File: src/rtl/clk_div_pkg.sv
// Shared constants for the programmable clock-divider bank.
package clk_div_pkg;
    localparam logic MODE_CONT    = 1'b0;
    localparam logic MODE_ONESHOT = 1'b1;
    localparam int   N_CH_DEF     = 4;
    localparam int   CNT_W_DEF    = 27;
endpackage

File: src/rtl/clk_div_chan.sv
// One divider channel: period counter, shadow (pending) divisor/mode, and
// registered output decode so o_clk/o_tick/o_busy never glitch.
module clk_div_chan
    import clk_div_pkg::*;
#(
    parameter int CNT_W = CNT_W_DEF
) (
    input  logic             clk,
    input  logic             rst_n,
    input  logic             wr,
    input  logic [CNT_W-1:0] wr_div,
    input  logic             wr_mode,
    input  logic             sync,
    output logic             o_clk,
    output logic             o_tick,
    output logic             o_busy
);
    localparam logic [CNT_W-1:0] ONE = CNT_W'(1);

    logic [CNT_W-1:0] div_q, div_d, cnt_q, cnt_d, pdiv_q, pdiv_d;
    logic             mode_q, mode_d, pmode_q, pmode_d, pvld_q, pvld_d;
    logic             clk_q, clk_d, tick_q, tick_d, busy_q, busy_d;
    logic             running, wrap, synced;
    logic [CNT_W:0]   half;

    always_comb begin
        div_d   = div_q;
        mode_d  = mode_q;
        cnt_d   = cnt_q;
        pdiv_d  = pdiv_q;
        pmode_d = pmode_q;
        pvld_d  = pvld_q;
        synced  = 1'b0;
        running = (div_q != '0);
        wrap    = running && (cnt_q == div_q - ONE);

        // A write lands immediately whenever a new period starts this edge anyway.
        if (wr && (!running || sync || wrap)) begin
            div_d  = wr_div;
            mode_d = wr_mode;
            cnt_d  = '0;
            pvld_d = 1'b0;
        end else begin
            if (wr) begin
                pdiv_d  = wr_div;
                pmode_d = wr_mode;
                pvld_d  = 1'b1;
            end
            if (running && (sync || wrap)) begin
                cnt_d  = '0;
                synced = sync;
                if (pvld_q) begin
                    div_d  = pdiv_q;
                    mode_d = pmode_q;
                    pvld_d = 1'b0;
                end else if (wrap && (mode_q == MODE_ONESHOT)) begin
                    div_d = '0;
                end
            end else if (running) begin
                cnt_d = cnt_q + ONE;
            end
        end

        // Outputs are decoded from next state and registered alongside it.
        busy_d = (div_d != '0);
        half   = ({1'b0, div_d} + {{CNT_W{1'b0}}, 1'b1}) >> 1;
        clk_d  = busy_d && ({1'b0, cnt_d} < half);
        tick_d = busy_d && (cnt_d == div_d - ONE) && !synced;
    end

    always_ff @(posedge clk or negedge rst_n) begin
        if (!rst_n) begin
            div_q   <= '0;
            mode_q  <= 1'b0;
            cnt_q   <= '0;
            pdiv_q  <= '0;
            pmode_q <= 1'b0;
            pvld_q  <= 1'b0;
            clk_q   <= 1'b0;
            tick_q  <= 1'b0;
            busy_q  <= 1'b0;
        end else begin
            div_q   <= div_d;
            mode_q  <= mode_d;
            cnt_q   <= cnt_d;
            pdiv_q  <= pdiv_d;
            pmode_q <= pmode_d;
            pvld_q  <= pvld_d;
            clk_q   <= clk_d;
            tick_q  <= tick_d;
            busy_q  <= busy_d;
        end
    end

    assign o_clk  = clk_q;
    assign o_tick = tick_q;
    assign o_busy = busy_q;
endmodule

File: src/rtl/clk_div_bank.sv
// Bank of independent programmable clock dividers sharing one config port
// and a common phase-align strobe.
module clk_div_bank
    import clk_div_pkg::*;
#(
    parameter int N_CH  = N_CH_DEF,
    parameter int CNT_W = CNT_W_DEF,
    parameter int CH_W  = (N_CH > 1) ? $clog2(N_CH) : 1
) (
    input  logic             fpga_clk,
    input  logic             reset,
    input  logic             cfg_wr,
    input  logic [CH_W-1:0]  cfg_ch,
    input  logic [CNT_W-1:0] cfg_div,
    input  logic             cfg_mode,
    input  logic             sync,
    output logic [N_CH-1:0]  o_clk,
    output logic [N_CH-1:0]  o_tick,
    output logic [N_CH-1:0]  o_busy,
    output logic             cfg_err
);
    logic [N_CH-1:0] wr_sel;
    logic            cfg_err_d, cfg_err_q;

    always_comb begin
        cfg_err_d = cfg_wr && (32'(cfg_ch) >= 32'(N_CH));
        wr_sel    = '0;
        for (int i = 0; i < N_CH; i++) begin
            wr_sel[i] = cfg_wr && (32'(cfg_ch) == 32'(i));
        end
    end

    always_ff @(posedge fpga_clk or negedge reset) begin
        if (!reset) begin
            cfg_err_q <= 1'b0;
        end else begin
            cfg_err_q <= cfg_err_d;
        end
    end

    assign cfg_err = cfg_err_q;

    for (genvar g = 0; g < N_CH; g++) begin : g_chan
        clk_div_chan #(
            .CNT_W (CNT_W)
        ) u_chan (
            .clk     (fpga_clk),
            .rst_n   (reset),
            .wr      (wr_sel[g]),
            .wr_div  (cfg_div),
            .wr_mode (cfg_mode),
            .sync    (sync),
            .o_clk   (o_clk[g]),
            .o_tick  (o_tick[g]),
            .o_busy  (o_busy[g])
        );
    end
endmodule

File: config.mk
export PLATFORM = ihp-sg13g2
export DESIGN_NAME = clk_div_bank
export DESIGN_NICKNAME = d
export VERILOG_FILES = /design/src/rtl/clk_div_pkg.sv /design/src/rtl/clk_div_chan.sv /design/src/rtl/clk_div_bank.sv
export SDC_FILE = /design/constraint.sdc
export NUM_CORES = 1
export LEC_CHECK = 0
export ABC_AREA = 1
export ABC_CLOCK_PERIOD_IN_PS = 6000
export BUFFER_PORTS_ARGS = -buffer_cell sg13g2_buf_2
export CORE_ASPECT_RATIO = 0.8
export CORE_UTILIZATION = 44
export CTS_CLUSTER_DIAMETER = 40
export DETAILED_ROUTE_END_ITERATION = 7
export PLACE_DENSITY = 0.71
export SLEW_MARGIN = 20
export SYNTH_ARGS = -nofsm -noshare
export SYNTH_HDL_FRONTEND = slang
export SYNTH_SLANG_ARGS = --single-unit
File: constraint.sdc
create_clock -name fpga_clk -period 6 [get_ports fpga_clk]
set_input_delay 0.3 -clock fpga_clk [delete_from_list [all_inputs] [get_ports fpga_clk]]
set_output_delay 0.3 -clock fpga_clk [all_outputs]
set_load 0.05 [all_outputs]
File: ihp-sg13g2_excerpts/config.mk
# Excerpt of ihp-sg13g2/config.mk
# A value set with ?= is a default, which the design's own settings replace.
export DONT_USE_CELLS += \
sg13g2_lgcp_1 \
sg13g2_sighold \
sg13g2_slgcp_1 \
sg13g2_dfrbp_2
export IO_PLACER_V ?= Metal2
export IO_PLACER_H ?= Metal3
export MIN_ROUTING_LAYER    ?= Metal2
export MAX_ROUTING_LAYER    ?= Metal5
File: ihp-sg13g2_excerpts/tech.lef
# Excerpt of ihp-sg13g2/lef/sg13g2_tech.lef
LAYER Metal1
  TYPE ROUTING ;
  DIRECTION HORIZONTAL ;
  PITCH 0.42 ;
  WIDTH 0.16 ;
END Metal1
LAYER Metal2
  TYPE ROUTING ;
  DIRECTION VERTICAL ;
  PITCH 0.48 ;
  WIDTH 0.20 ;
END Metal2
LAYER Metal3
  TYPE ROUTING ;
  DIRECTION HORIZONTAL ;
  PITCH 0.42 ;
  WIDTH 0.20 ;
END Metal3
LAYER Metal4
  TYPE ROUTING ;
  DIRECTION VERTICAL ;
  PITCH 0.48 ;
  WIDTH 0.20 ;
END Metal4
LAYER Metal5
  TYPE ROUTING ;
  DIRECTION HORIZONTAL ;
  PITCH 0.42 ;
  WIDTH 0.20 ;
END Metal5
# Excerpt of ihp-sg13g2/lef/sg13g2_stdcell.lef
SITE CoreSite
  CLASS CORE ;
  SIZE 0.48 BY 3.78 ;
END CoreSite
File: ihp-sg13g2_excerpts/setRC.tcl
# Excerpt of ihp-sg13g2/setRC.tcl
# Resistance in kohm and capacitance in pF, per um of wire. Final timing uses extracted values instead.
set_layer_rc -layer Metal2 -resistance 2.53519E-03 -capacitance 1.69121E-04
set_layer_rc -layer Metal3 -resistance 1.54329E-03 -capacitance 1.82832E-04
set_layer_rc -layer Metal4 -resistance 6.31424E-04 -capacitance 1.66454E-04
set_layer_rc -layer Metal5 -resistance 6.84051E-04 -capacitance 8.57431E-05
set_wire_rc -signal -resistance 2.07259E-03 -capacitance 1.73072E-04
set_wire_rc -clock -resistance 2.48603E-03 -capacitance 1.44812E-04
File: ihp-sg13g2_excerpts/cells.lib
/* An excerpt, not the whole library; the values are those that the flow read. It holds, for a
   selection of cell families, the type with the most total area after synthesis. It also covers
   part of the worst setup path after layout. Delay tables are given for some arcs of that path.
   Other cells, attributes and tables are omitted. */
/* ihp-sg13g2/lib/sg13g2_stdcell_typ_1p20V_25C.lib */
library (sg13g2_stdcell_typ_1p20V_25C) {
  delay_model : table_lookup;
  capacitive_load_unit (1,pf);
  leakage_power_unit : "1pW";
  time_unit : "1ns";
  voltage_unit : "1V";
  nom_temperature : 25;
  nom_voltage : 1.2;
  operating_conditions (sg13g2_stdcell_typ_1p20V_25C) {
    process : 1;
    temperature : 25;
    voltage : 1.2;
  }
  lu_table_template (TIMING_DELAY_7x7ds1) {
    variable_1 : input_net_transition;
    variable_2 : total_output_net_capacitance;
  }
  cell (sg13g2_buf_1) {
    area : 7.2576;
    pin (X) {
      direction : "output";
      function : "A";
      timing () {
        related_pin : "A";
        timing_sense : positive_unate;
        timing_type : combinational;
        cell_fall (TIMING_DELAY_7x7ds1) {
          index_1 ("0.0186, 0.0966, 0.174, 0.3294, 0.6408, 1.263, 2.5074");
          index_2 ("0.001, 0.0234, 0.039, 0.0648, 0.108, 0.18, 0.3");
          values ( \
            "0.0526983, 0.107891, 0.142774, 0.200168, 0.296146, 0.455843, 0.722237", \
            "0.0854813, 0.142136, 0.177085, 0.234525, 0.330515, 0.491617, 0.756459", \
            "0.105421, 0.163464, 0.198522, 0.256115, 0.352066, 0.511884, 0.778005", \
            "0.132725, 0.194589, 0.229552, 0.287209, 0.383192, 0.54323, 0.809102", \
            "0.16867, 0.237272, 0.27227, 0.32979, 0.425438, 0.585066, 0.851331", \
            "0.212305, 0.292907, 0.329177, 0.387075, 0.482603, 0.641712, 0.908017", \
            "0.262584, 0.362418, 0.402889, 0.463657, 0.559591, 0.719389, 0.985341" \
          );
        }
      }
    }
    pin (A) {
      direction : "input";
      capacitance : 0.00226339;
    }
  }
  cell (sg13g2_dfrbpq_1) {
    area : 48.9888;
    cell_leakage_power : 510.516;
    pin (Q) {
      direction : "output";
      function : "IQ";
    }
    pin (CLK) {
      direction : "input";
      capacitance : 0.00276968;
    }
    pin (D) {
      direction : "input";
      capacitance : 0.00141962;
    }
    pin (RESET_B) {
      direction : "input";
      capacitance : 0.00508666;
    }
    ff (IQ,IQN) {
      clear : "RESET_B'";
      clocked_on : "CLK";
      next_state : "D";
    }
  }
  cell (sg13g2_nand2_1) {
    area : 7.2576;
    cell_leakage_power : 81.2456;
    pin (Y) {
      direction : "output";
      function : "!(A*B)";
    }
    pin (A) {
      direction : "input";
      capacitance : 0.00288593;
    }
    pin (B) {
      direction : "input";
      capacitance : 0.00297812;
    }
  }
  cell (sg13g2_nand3_1) {
    area : 9.072;
    pin (Y) {
      direction : "output";
      function : "!(A*B*C)";
      timing () {
        related_pin : "A";
        timing_sense : negative_unate;
        timing_type : combinational;
        cell_fall (TIMING_DELAY_7x7ds1) {
          index_1 ("0.0186, 0.0966, 0.174, 0.3294, 0.6408, 1.263, 2.5074");
          index_2 ("0.001, 0.0234, 0.039, 0.0648, 0.108, 0.18, 0.3");
          values ( \
            "0.0439296, 0.180243, 0.273306, 0.426913, 0.684112, 1.11264, 1.82685", \
            "0.0694206, 0.217081, 0.310674, 0.464647, 0.722055, 1.15111, 1.86538", \
            "0.0856332, 0.252329, 0.347774, 0.502035, 0.759518, 1.18809, 1.90242", \
            "0.108146, 0.311207, 0.416124, 0.575859, 0.834069, 1.2623, 1.97746", \
            "0.140848, 0.401689, 0.527262, 0.708536, 0.98259, 1.41476, 2.12781", \
            "0.187646, 0.531913, 0.692326, 0.915855, 1.23504, 1.70455, 2.43509", \
            "0.254861, 0.712685, 0.926169, 1.21319, 1.61689, 2.17871, 2.99382" \
          );
        }
      }
    }
    pin (A) {
      direction : "input";
      capacitance : 0.00287977;
    }
    pin (B) {
      direction : "input";
      capacitance : 0.00300949;
    }
    pin (C) {
      direction : "input";
      capacitance : 0.00297917;
    }
  }
  cell (sg13g2_nor2_1) {
    area : 7.2576;
    cell_leakage_power : 82.9235;
    pin (Y) {
      direction : "output";
      function : "!(A+B)";
    }
    pin (A) {
      direction : "input";
      capacitance : 0.00304068;
    }
    pin (B) {
      direction : "input";
      capacitance : 0.00291906;
    }
  }
  cell (sg13g2_nor2_2) {
    area : 10.8864;
    pin (Y) {
      direction : "output";
      function : "!(A+B)";
      timing () {
        related_pin : "A";
        timing_sense : negative_unate;
        timing_type : combinational;
        cell_rise (TIMING_DELAY_7x7ds1) {
          index_1 ("0.0186, 0.0966, 0.174, 0.3294, 0.6408, 1.263, 2.5074");
          index_2 ("0.001, 0.0234, 0.039, 0.0648, 0.108, 0.18, 0.3");
          values ( \
            "0.0393946, 0.106203, 0.15156, 0.226241, 0.351065, 0.55913, 0.905332", \
            "0.0627281, 0.136898, 0.183051, 0.258155, 0.383367, 0.591488, 0.938075", \
            "0.0745904, 0.16073, 0.209575, 0.286174, 0.411712, 0.620061, 0.966714", \
            "0.0886413, 0.198483, 0.254663, 0.338018, 0.468399, 0.678387, 1.02547", \
            "0.103554, 0.253653, 0.325128, 0.424193, 0.570256, 0.792368, 1.14477", \
            "0.12346, 0.326083, 0.422011, 0.551189, 0.728166, 0.984079, 1.36435", \
            "0.151259, 0.4223, 0.551574, 0.725507, 0.961217, 1.27751, 1.72753" \
          );
        }
      }
    }
    pin (A) {
      direction : "input";
      capacitance : 0.00580332;
    }
    pin (B) {
      direction : "input";
      capacitance : 0.00560432;
    }
  }
  cell (sg13g2_xnor2_1) {
    area : 14.5152;
    cell_leakage_power : 194.767;
    pin (Y) {
      direction : "output";
      function : "!(A^B)";
    }
    pin (A) {
      direction : "input";
      capacitance : 0.00562179;
    }
    pin (B) {
      direction : "input";
      capacitance : 0.00508831;
    }
  }
}
== Word level (Yosys, flattened, before mapping) ==
Index checks and enable logic that the tools add are counted.

* Logic and storage cells: 212
* Register bits after elaboration: 348
* Output and inout bits: 13
* Input bits: 34

* Bitwise gates (word level): 4
* Magnitude comparators: 4
* Reduce and logical (&&, ||, !) cells: 77
* Eq/ne operators: 11
* Mux-type cells: 64
* $add $sub $neg: 16

{| class="wikitable"
|+ Operator list
! kind !! count
|-
| $mux 27 || 28
|-
| $eq 27x27->1 || 8
|-
| $reduce_bool 27->1 || 8
|-
| $sub 27x1->27 const B || 8
|-
| $add 27x1->28 const B || 4
|-
| $add 27x1->27 const B || 4
|-
| $lt 27x27->1 || 4
|-
| $mux 1 || 36
|-
| $logic_and 1x1->1 || 32
|-
| $reduce_and 2->1 || 8
|-
| $reduce_bool 2->1 || 8
|-
| $logic_or 1x1->1 || 12
|-
| $logic_not 1->1 || 8
|-
| $eq 2x2->1 const B || 2
|-
| $not 1->1 || 4
|-
| $eq 2x1->1 const B || 1
|-
| $logic_not 2->1 || 1
|}

== Longest topological paths before layout ==
* Word-level depth: 12
* Mapped depth: 67
* Depth with buffers taken out: 64

== Cells and area by module ==
A second synthesis with hierarchy kept.

* Cell total of the unflattened synthesis: 3926
* Area, all modules: 47562.5 µm²

{| class="wikitable"
|+ Modules (own cells, without submodules)
! module !! instances !! seq. area each (µm²) !! cells an instance !! area each (µm²)
|-
| clk_div_chan || 4 || 4262.0 || 979 || 11867.0
|-
| clk_div_bank || 1 || 0.0 || 10 || 94.3
|}

== Worst setup path after synthesis ==
No wires, ideal clock.

* Kind: reg-to-reg
* Start: register g_chan[2].u_chan.div_q[0]
* End: register g_chan[2].u_chan.tick_q
* Required time: 5879 ps
* Clock period less this slack: 4493 ps
* Data arrival time: 4372 ps
* Setup slack: 1507 ps
* Library setup time: 121 ps
* Path buffers: 9
* Cell stages (with the launch flop): 47
* Cell sequence: dfrbpq_1 nor2_2 nand3_1 nor2_2 nand2b_2 nor2_2 nand3b_1 buf_4 nor4_2 nand3_1 buf_4 nor3_2 buf_8 nand3_1 buf_4 nor2_2 nand3_1 a21oi_1 [11 not listed] nand3_1 nor3_2 nand4_1 buf_4 nor3_2 nand4_1 nor3_2 nand4_1 buf_4 nor2_2 nand4_1 buf_4 nor3_2 nand3_1 nand2_2 nor2_1 nor3_2 nor2b_2

* Longest elaborated chain between the ends: 12
* Elaborated cells between the ends (all ways): 26
* Those cells by class: add/sub: 2; eq/ne: 2; mux: 9; reduce/logical: 13

{| class="wikitable"
|+ Ends and longest elaborated chain
! item !! line !! text
|-
| start, declared || clk_div_chan.sv:20 || <nowiki>logic [CNT_W-1:0] div_q, div_d, cnt_q, cnt_d, pdiv_q, pdiv_d;</nowiki>
|-
| start signal, assigned || clk_div_chan.sv:83 || <nowiki>div_q <= div_d;</nowiki>
|-
| $sub 27x1->27 || clk_div_chan.sv:35 || <nowiki>wrap = running && (cnt_q == div_q - ONE);</nowiki>
|-
| $eq 27x27->1 || clk_div_chan.sv:35 ||
|-
| $logic_and 1x1->1 || clk_div_chan.sv:35 ||
|-
| $logic_and 1x1->1 || clk_div_chan.sv:56 || <nowiki>end else if (wrap && (mode_q == MODE_ONESHOT)) begin</nowiki>
|-
| $mux 27 || clk_div_chan.sv:56 ||
|-
| $mux 27 || clk_div_chan.sv:52 || <nowiki>if (pvld_q) begin</nowiki>
|-
| $mux 27 || clk_div_chan.sv:49 || <nowiki>if (running && (sync || wrap)) begin</nowiki>
|-
| $mux 27 || clk_div_chan.sv:38 || <nowiki>if (wr && (!running || sync || wrap)) begin</nowiki>
|-
| $sub 27x1->27 || clk_div_chan.sv:68 || <nowiki>tick_d = busy_d && (cnt_d == div_d - ONE) && !synced;</nowiki>
|-
| $eq 27x27->1 || clk_div_chan.sv:68 ||
|-
| $logic_and 1x1->1 || clk_div_chan.sv:68 ||
|-
| $logic_and 1x1->1 (*) || clk_div_chan.sv:68 ||
|-
| named net g_chan[2].u_chan.tick_d || clk_div_chan.sv:22 || <nowiki>logic clk_q, clk_d, tick_q, tick_d, busy_q, busy_d;</nowiki>
|-
| end signal, assigned || clk_div_chan.sv:90 || <nowiki>tick_q <= tick_d;</nowiki>
|-
| end, declared || clk_div_chan.sv:22 ||
|}

Mark *: on every way through the listed nets, which the timed path passes. The rest lies on a longest branch.
A chain may end at the register's enable or synchronous reset.

== Final worst setup path ==
Same ends and word-level chain as after synthesis.

== The excerpt's cells in the synthesized netlist ==
{| class="wikitable"
|+ Instances and area
! cell type !! count !! area of all instances (µm²)
|-
| dfrbpq_1 || 348 || 17048.1
|-
| nand2_1 || 823 || 5973.0
|-
| xnor2_1 || 295 || 4282.0
|-
| nor2_1 || 394 || 2859.5
|-
| nand3_1 || 189 || 1714.6
|-
| buf_1 || 173 || 1255.6
|-
| nor2_2 || 87 || 947.1
|-
| types not in the excerpt (33) || 1430 || 13183.1
|-
| total || 3739 || 47262.9
|}

== Slew, load and delay along the final worst setup path ==
Loads are pin plus wire capacitance. Wire resistance can move a delay away from a plain table lookup.

* Kind: reg-to-reg
* Launch clock arrival: 0.3212 ns

{| class="wikitable"
|+ Arcs
! cell type !! arc !! transitions !! input wire delay (ns) !! input transition (ns) !! output load (pF) !! arc delay (ns)
|-
| dfrbpq_1 || CLK->Q || rise->fall || 0.0000 || 0.0236 || 0.0178 || 0.1976
|-
| nor2_2 || A->Y || fall->rise || 0.0002 || 0.0623 || 0.0145 || 0.0952
|-
| nand3_1 || A->Y || rise->fall || 0.0002 || 0.0813 || 0.0181 || 0.1753
|-
| nor2_2 || B->Y || fall->rise || 0.0003 || 0.1718 || 0.0133 || 0.1160
|-
| nand2b_2 || B->Y || rise->fall || 0.0001 || 0.0945 || 0.0151 || 0.0853
|-
| nor2_2 || B->Y || fall->rise || 0.0002 || 0.0667 || 0.0149 || 0.0910
|-
| nand3b_1 || C->Y || rise->fall || 0.0001 || 0.0827 || 0.0159 || 0.1745
|-
| nor4_2 || C->Y || fall->rise || 0.0003 || 0.1553 || 0.0167 || 0.2247
|-
| nand3_1 || B->Y || rise->fall || 0.0002 || 0.2018 || 0.0033 || 0.1175
|-
| buf_2 || A->X || fall->fall || 0.0000 || 0.0739 || 0.0168 || 0.1082
|-
| nor3_2 || C->Y || fall->rise || 0.0002 || 0.0389 || 0.0233 || 0.1540
|-
| nand3_1 || B->Y || rise->fall || 0.0002 || 0.1766 || 0.0129 || 0.1808
|-
| [20 not listed] || - || - || - || - || - || -
|-
| buf_2 || A->X || fall->fall || 0.0000 || 0.1087 || 0.0148 || 0.1200
|-
| nor3_2 || C->Y || fall->rise || 0.0002 || 0.0371 || 0.0156 || 0.1182
|-
| nand4_1 || B->Y || rise->fall || 0.0003 || 0.1547 || 0.0168 || 0.2467
|-
| nor2_2 || B->Y || fall->rise || 0.0001 || 0.2191 || 0.0208 || 0.1616
|-
| nand4_1 || B->Y || rise->fall || 0.0001 || 0.1375 || 0.0040 || 0.1324
|-
| buf_2 || A->X || fall->fall || 0.0000 || 0.0928 || 0.0187 || 0.1197
|-
| nor3_2 || C->Y || fall->rise || 0.0002 || 0.0421 || 0.0230 || 0.1536
|-
| nand3_1 || B->Y || rise->fall || 0.0002 || 0.2019 || 0.0095 || 0.1629
|-
| buf_1 || A->X || fall->fall || 0.0001 || 0.1178 || 0.0103 || 0.1145
|-
| a21oi_1 || A1->Y || fall->rise || 0.0001 || 0.0428 || 0.0066 || 0.0880
|-
| nor3_2 || B->Y || rise->fall || 0.0000 || 0.1037 || 0.0056 || 0.0618
|-
| nor2b_2 || B_N->Y || fall->fall || 0.0001 || 0.0370 || 0.0026 || 0.0808
|}

* Data arrival time: 5.7340 ns
* Required time: 6.2034 ns
* Setup slack: 0.4694 ns

==> insert_results.sql <==
INSERT INTO impl_metrics (metric_group, metric, value, unit) VALUES
('run_status', 'status', 'complete, but fails checks', ''),
('run_status', 'violated_checks', 'fanout limit', ''),
('logic_synthesis', 'postSynthRegisterBits', '348', ''),
('die', 'die_height', '328', 'um'),
('clock_tree', 'clk_latency', '330', 'ps'),
('die', 'ioPinCount', '47', ''),
('clock_tree', 'numCtsBuffers', '89', ''),
('clock_tree', 'max-clock-path-buffers', '3', ''),
('die', 'n_tap_cell', '0', ''),
('sta', 'final.setup.worst_slack', '469', 'ps'),
('final_layout', 'antenna_cells', '0', ''),
('sta', 'finalWorstPathRequiredPeriod', '5530', 'ps'),
('logic_synthesis', 'synth_warnings', '1', ''),
('flow_run', 'drv_cap', '0', ''),
('sta', 'report.final.slew_viol_count', '0', ''),
('sta', 'unrepaired_setup_endpoints_after_global_routing', 'yes', ''),
('sta', 'setup-tns-final', '0', 'ps'),
('sta', 'relSlewSlack', '82.8', '%'),
('routing', 'average_via_count_per_standard_cell', '5.98', ''),
('sta', 'fanout_violations', '1', ''),
('routing', 'sum_of_metal3_wire_segment_lengths_after_detailed_routing', '45.8', 'mm'),
('sta', 'final-setup-viol-count', '0', ''),
('setup_path', 'worstReg2RegStart', 'g_chan[2].u_chan.div_q[0]$_DFF_PN0_', ''),
('setup_path', 'r2r_end', 'g_chan[2].u_chan.o_tick$_DFF_PN0_', ''),
('setup_path', 'worstSetupEndpointType', 'flip-flop', ''),
('routing', 'routed.top_layer', 'Metal5', ''),
('global_route', 'grt_pass1_wl', '149', 'mm'),
('logic_synthesis', 'synth_top_area_share', '36.1', '%'),
('logic_synthesis', 'post_synth.cell_area_avg', '12.6', 'um2'),
('routing', 'detail_route.drc_violations', '0', ''),
('sta', 'clock-skew-final', '11.0', 'ps'),
('final_layout', 'nets', '3888', ''),
('clock_tree', 'clock_slew_at_reported_path_ffs', '20', 'ps'),
('setup_path', 'critical_path.slowest_cell', 'sg13g2_nand4_1', ''),
('clock_tree', 'clock_tree_from_tritoncts', 'done', ''),
('routing', 'drt_pass1_iterations', '6', ''),
('die', 'fp.dieArea', '0.132', 'mm2'),
('final_layout', 'final_cell_count_no_fill', '3910', ''),
('placement', 'postPlaceCellArea', '0.0462', 'mm2'),
('placement', 'place_ws', '84.0', 'ps'),
('final_layout', 'post_route_cells_drive_above_1_share', '11.2', '%'),
('global_route', 'global_route.usage.total', '9.24', '%'),
('setup_path', 'critical_path_peak_fanout', '8', ''),
('final_layout', 'area_overhead_vs_synth', '10.5', '%'),
('routing', 'routedLengthmetal2', '46.5', 'mm'),
('routing', 'detailroute.via_count', '23400', ''),
('setup_path', 'start_kind', 'flip-flop', ''),
('placement', 'io_buffer_count', '45', ''),
('worst_hold_path', 'whs_path_depth', '3', ''),
('die', 'chipWidth', '401', 'um'),
('sta', 'max_freq', '181', 'MHz'),
('clock_tree', 'cts.htree.levels', '4', ''),
('clock_tree', 'numClockSinks', '348', ''),
('setup_path', 'timing.setup.critical_path_class', 'flip-flop to flip-flop', ''),
('global_route', 'grt_max_degree', '17', ''),
('sta', 'finalHoldViolCount', '0', ''),
('routing', 'drt_iter0_drc', '1305', ''),
('logic_synthesis', 'synth.largest_area_cell', 'sg13g2_dfrbpq_1', ''),
('pwr', 'cellLeakagePower', '3700', 'nW'),
('global_route', 'first_global_vias', '23400', ''),
('worst_hold_path', 'timing.hold.worst.class', 'input pin to flip-flop', ''),
('logic_synthesis', 'synth_top_cells_by_area', 'sg13g2_dfrbpq_1 (36%), sg13g2_nand2_1 (13%), sg13g2_xnor2_1 (9.1%)', ''),
('final_layout', 'layout_filler_cell_count', '6266', ''),
('setup_path', 'reg2reg_setup_slack', '470', 'ps'),
('worst_hold_path', 'min_delay_worst_endpoint', 'g_chan[2].u_chan.pdiv_q[2]$_DFFE_PN0P_', ''),
('setup_path', 'worst_path_largest_cell_delay', '250', 'ps'),
('routing', 'detail_route.wl_per_cell', '24.3', 'um'),
('final_layout', 'final_cell_mix', 'sg13g2_nand2_1 (823), sg13g2_inv_1 (427), sg13g2_nor2_1 (393)', ''),
('routing', 'antenna_violating_nets_post_route', '0', ''),
('routing', 'finalWirelength', '94.9', 'mm'),
('sta', 'finalCritPeriodShare', '92.2', '%');
-- cells by family after synthesis --
group | count (synthesis) | share of synthesized area [%]
AO/OA/AOI/OAI | 442 | 9.06
AND/OR/NAND/NOR | 1921 | 33.8
XOR/XNOR | 318 | 9.77
buffers and inverters | 709 | 11.3
other | 1 | 0.0154
flip-flops | 348 | 36.1
-- final cells by class --
cell class | instances | area share, %
inverter | 450 | 4.93
sequential | 348 | 32.6
clock buffer | 120 | 10.0
tie | 1 | 0.0139
clock inverter | 27 | 0.389
timing repair buffer | 283 | 4.33
multi-input combinational | 2681 | 47.7
-- registers in the layout, indices dropped and copies added, names as in the netlist --
register,flops
g_chan.u_chan.div_q,108
g_chan.u_chan.pvld_q,4
g_chan.u_chan.pmode_q,4
g_chan.u_chan.o_clk,4
g_chan.u_chan.cnt_q,108
g_chan.u_chan.o_tick,4
g_chan.u_chan.pdiv_q,108
g_chan.u_chan.mode_q,4
g_chan.u_chan.o_busy,4
-- cell usage after synthesis, drive strengths merged --
master	n
buf	259
inv	450
and4	1
dfrbpq	348
a221oi	5
nand2b	43
a21o	5
xnor2	295
o21ai	147
nand3	189
nand3b	17
a21oi	179
nand2	868
nor4	14
tielo	1
or2	6
nor3	168
a22oi	106
nor2b	63
and2	10
nor2	481
and3	4
xor2	23
nand4	56
or3	1
-- routing by layer --
layer,vias up,global-route usage (%)
Metal1,12300,-
Metal2,10600,20.5
Metal5,-,0.0234
Metal3,422,16.6
Metal4,14,0.0732
-- worst max-delay path, delay by kind of cell, from the launching register on --
family,cells,cell delay (ps)
AO/OA/AOI/OAI,2,240
buffers and inverters,9,1140
flip-flops,1,200
AND/OR/NAND/NOR,32,3820
-- where the power goes --
group	internal, mW	total, mW	switching (mW)
logic	0.971	2.52	1.55
clock network	2.80	3.84	1.04
registers	3.78	4.06	0.283
total	7.55	10.4	2.87
-- how the worst max path moves through the flow --
| stage | startpoint | to | cells past startpoint |
|---|---|---|---|
| after floorplan | g_chan[2].u_chan.div_q[0]$_DFF_PN0_ | g_chan[2].u_chan.o_tick$_DFF_PN0_ | 46 |
| after global placement | g_chan[2].u_chan.div_q[0]$_DFF_PN0_ | g_chan[2].u_chan.o_clk$_DFF_PN0_ | 37 |
| after detailed placement | g_chan[2].u_chan.div_q[0]$_DFF_PN0_ | g_chan[2].u_chan.o_tick$_DFF_PN0_ | 35 |
| after CTS | g_chan[2].u_chan.div_q[0]$_DFF_PN0_ | g_chan[2].u_chan.o_tick$_DFF_PN0_ | 35 |
| after global routing | g_chan[2].u_chan.div_q[0]$_DFF_PN0_ | g_chan[2].u_chan.o_tick$_DFF_PN0_ | 43 |
| final | g_chan[2].u_chan.div_q[0]$_DFF_PN0_ | g_chan[2].u_chan.o_tick$_DFF_PN0_ | 43 |
-- what timing repair did --
action / in CTS / in global routing
endpoints found under the setup margin: 1 / 12
pin swaps: 0 / 24
hold buffers: 0 / 0
resized for setup: 0 / 8
setup buffers: 2 / 64
-- metrics by stage --
step | power (mW) | utilization [%] | hold slack [ps]
after floorplan | 6.16 | - | 266
after global placement | 6.47 | 43.4 | 278
after detailed placement | 6.51 | 43.4 | 283
after CTS | 10.4 | 48.5 | 190
after global routing | 10.9 | 49.1 | 204
final | 10.4 | 49.1 | 240
Note: power is estimated with default switching activity, not from simulation.
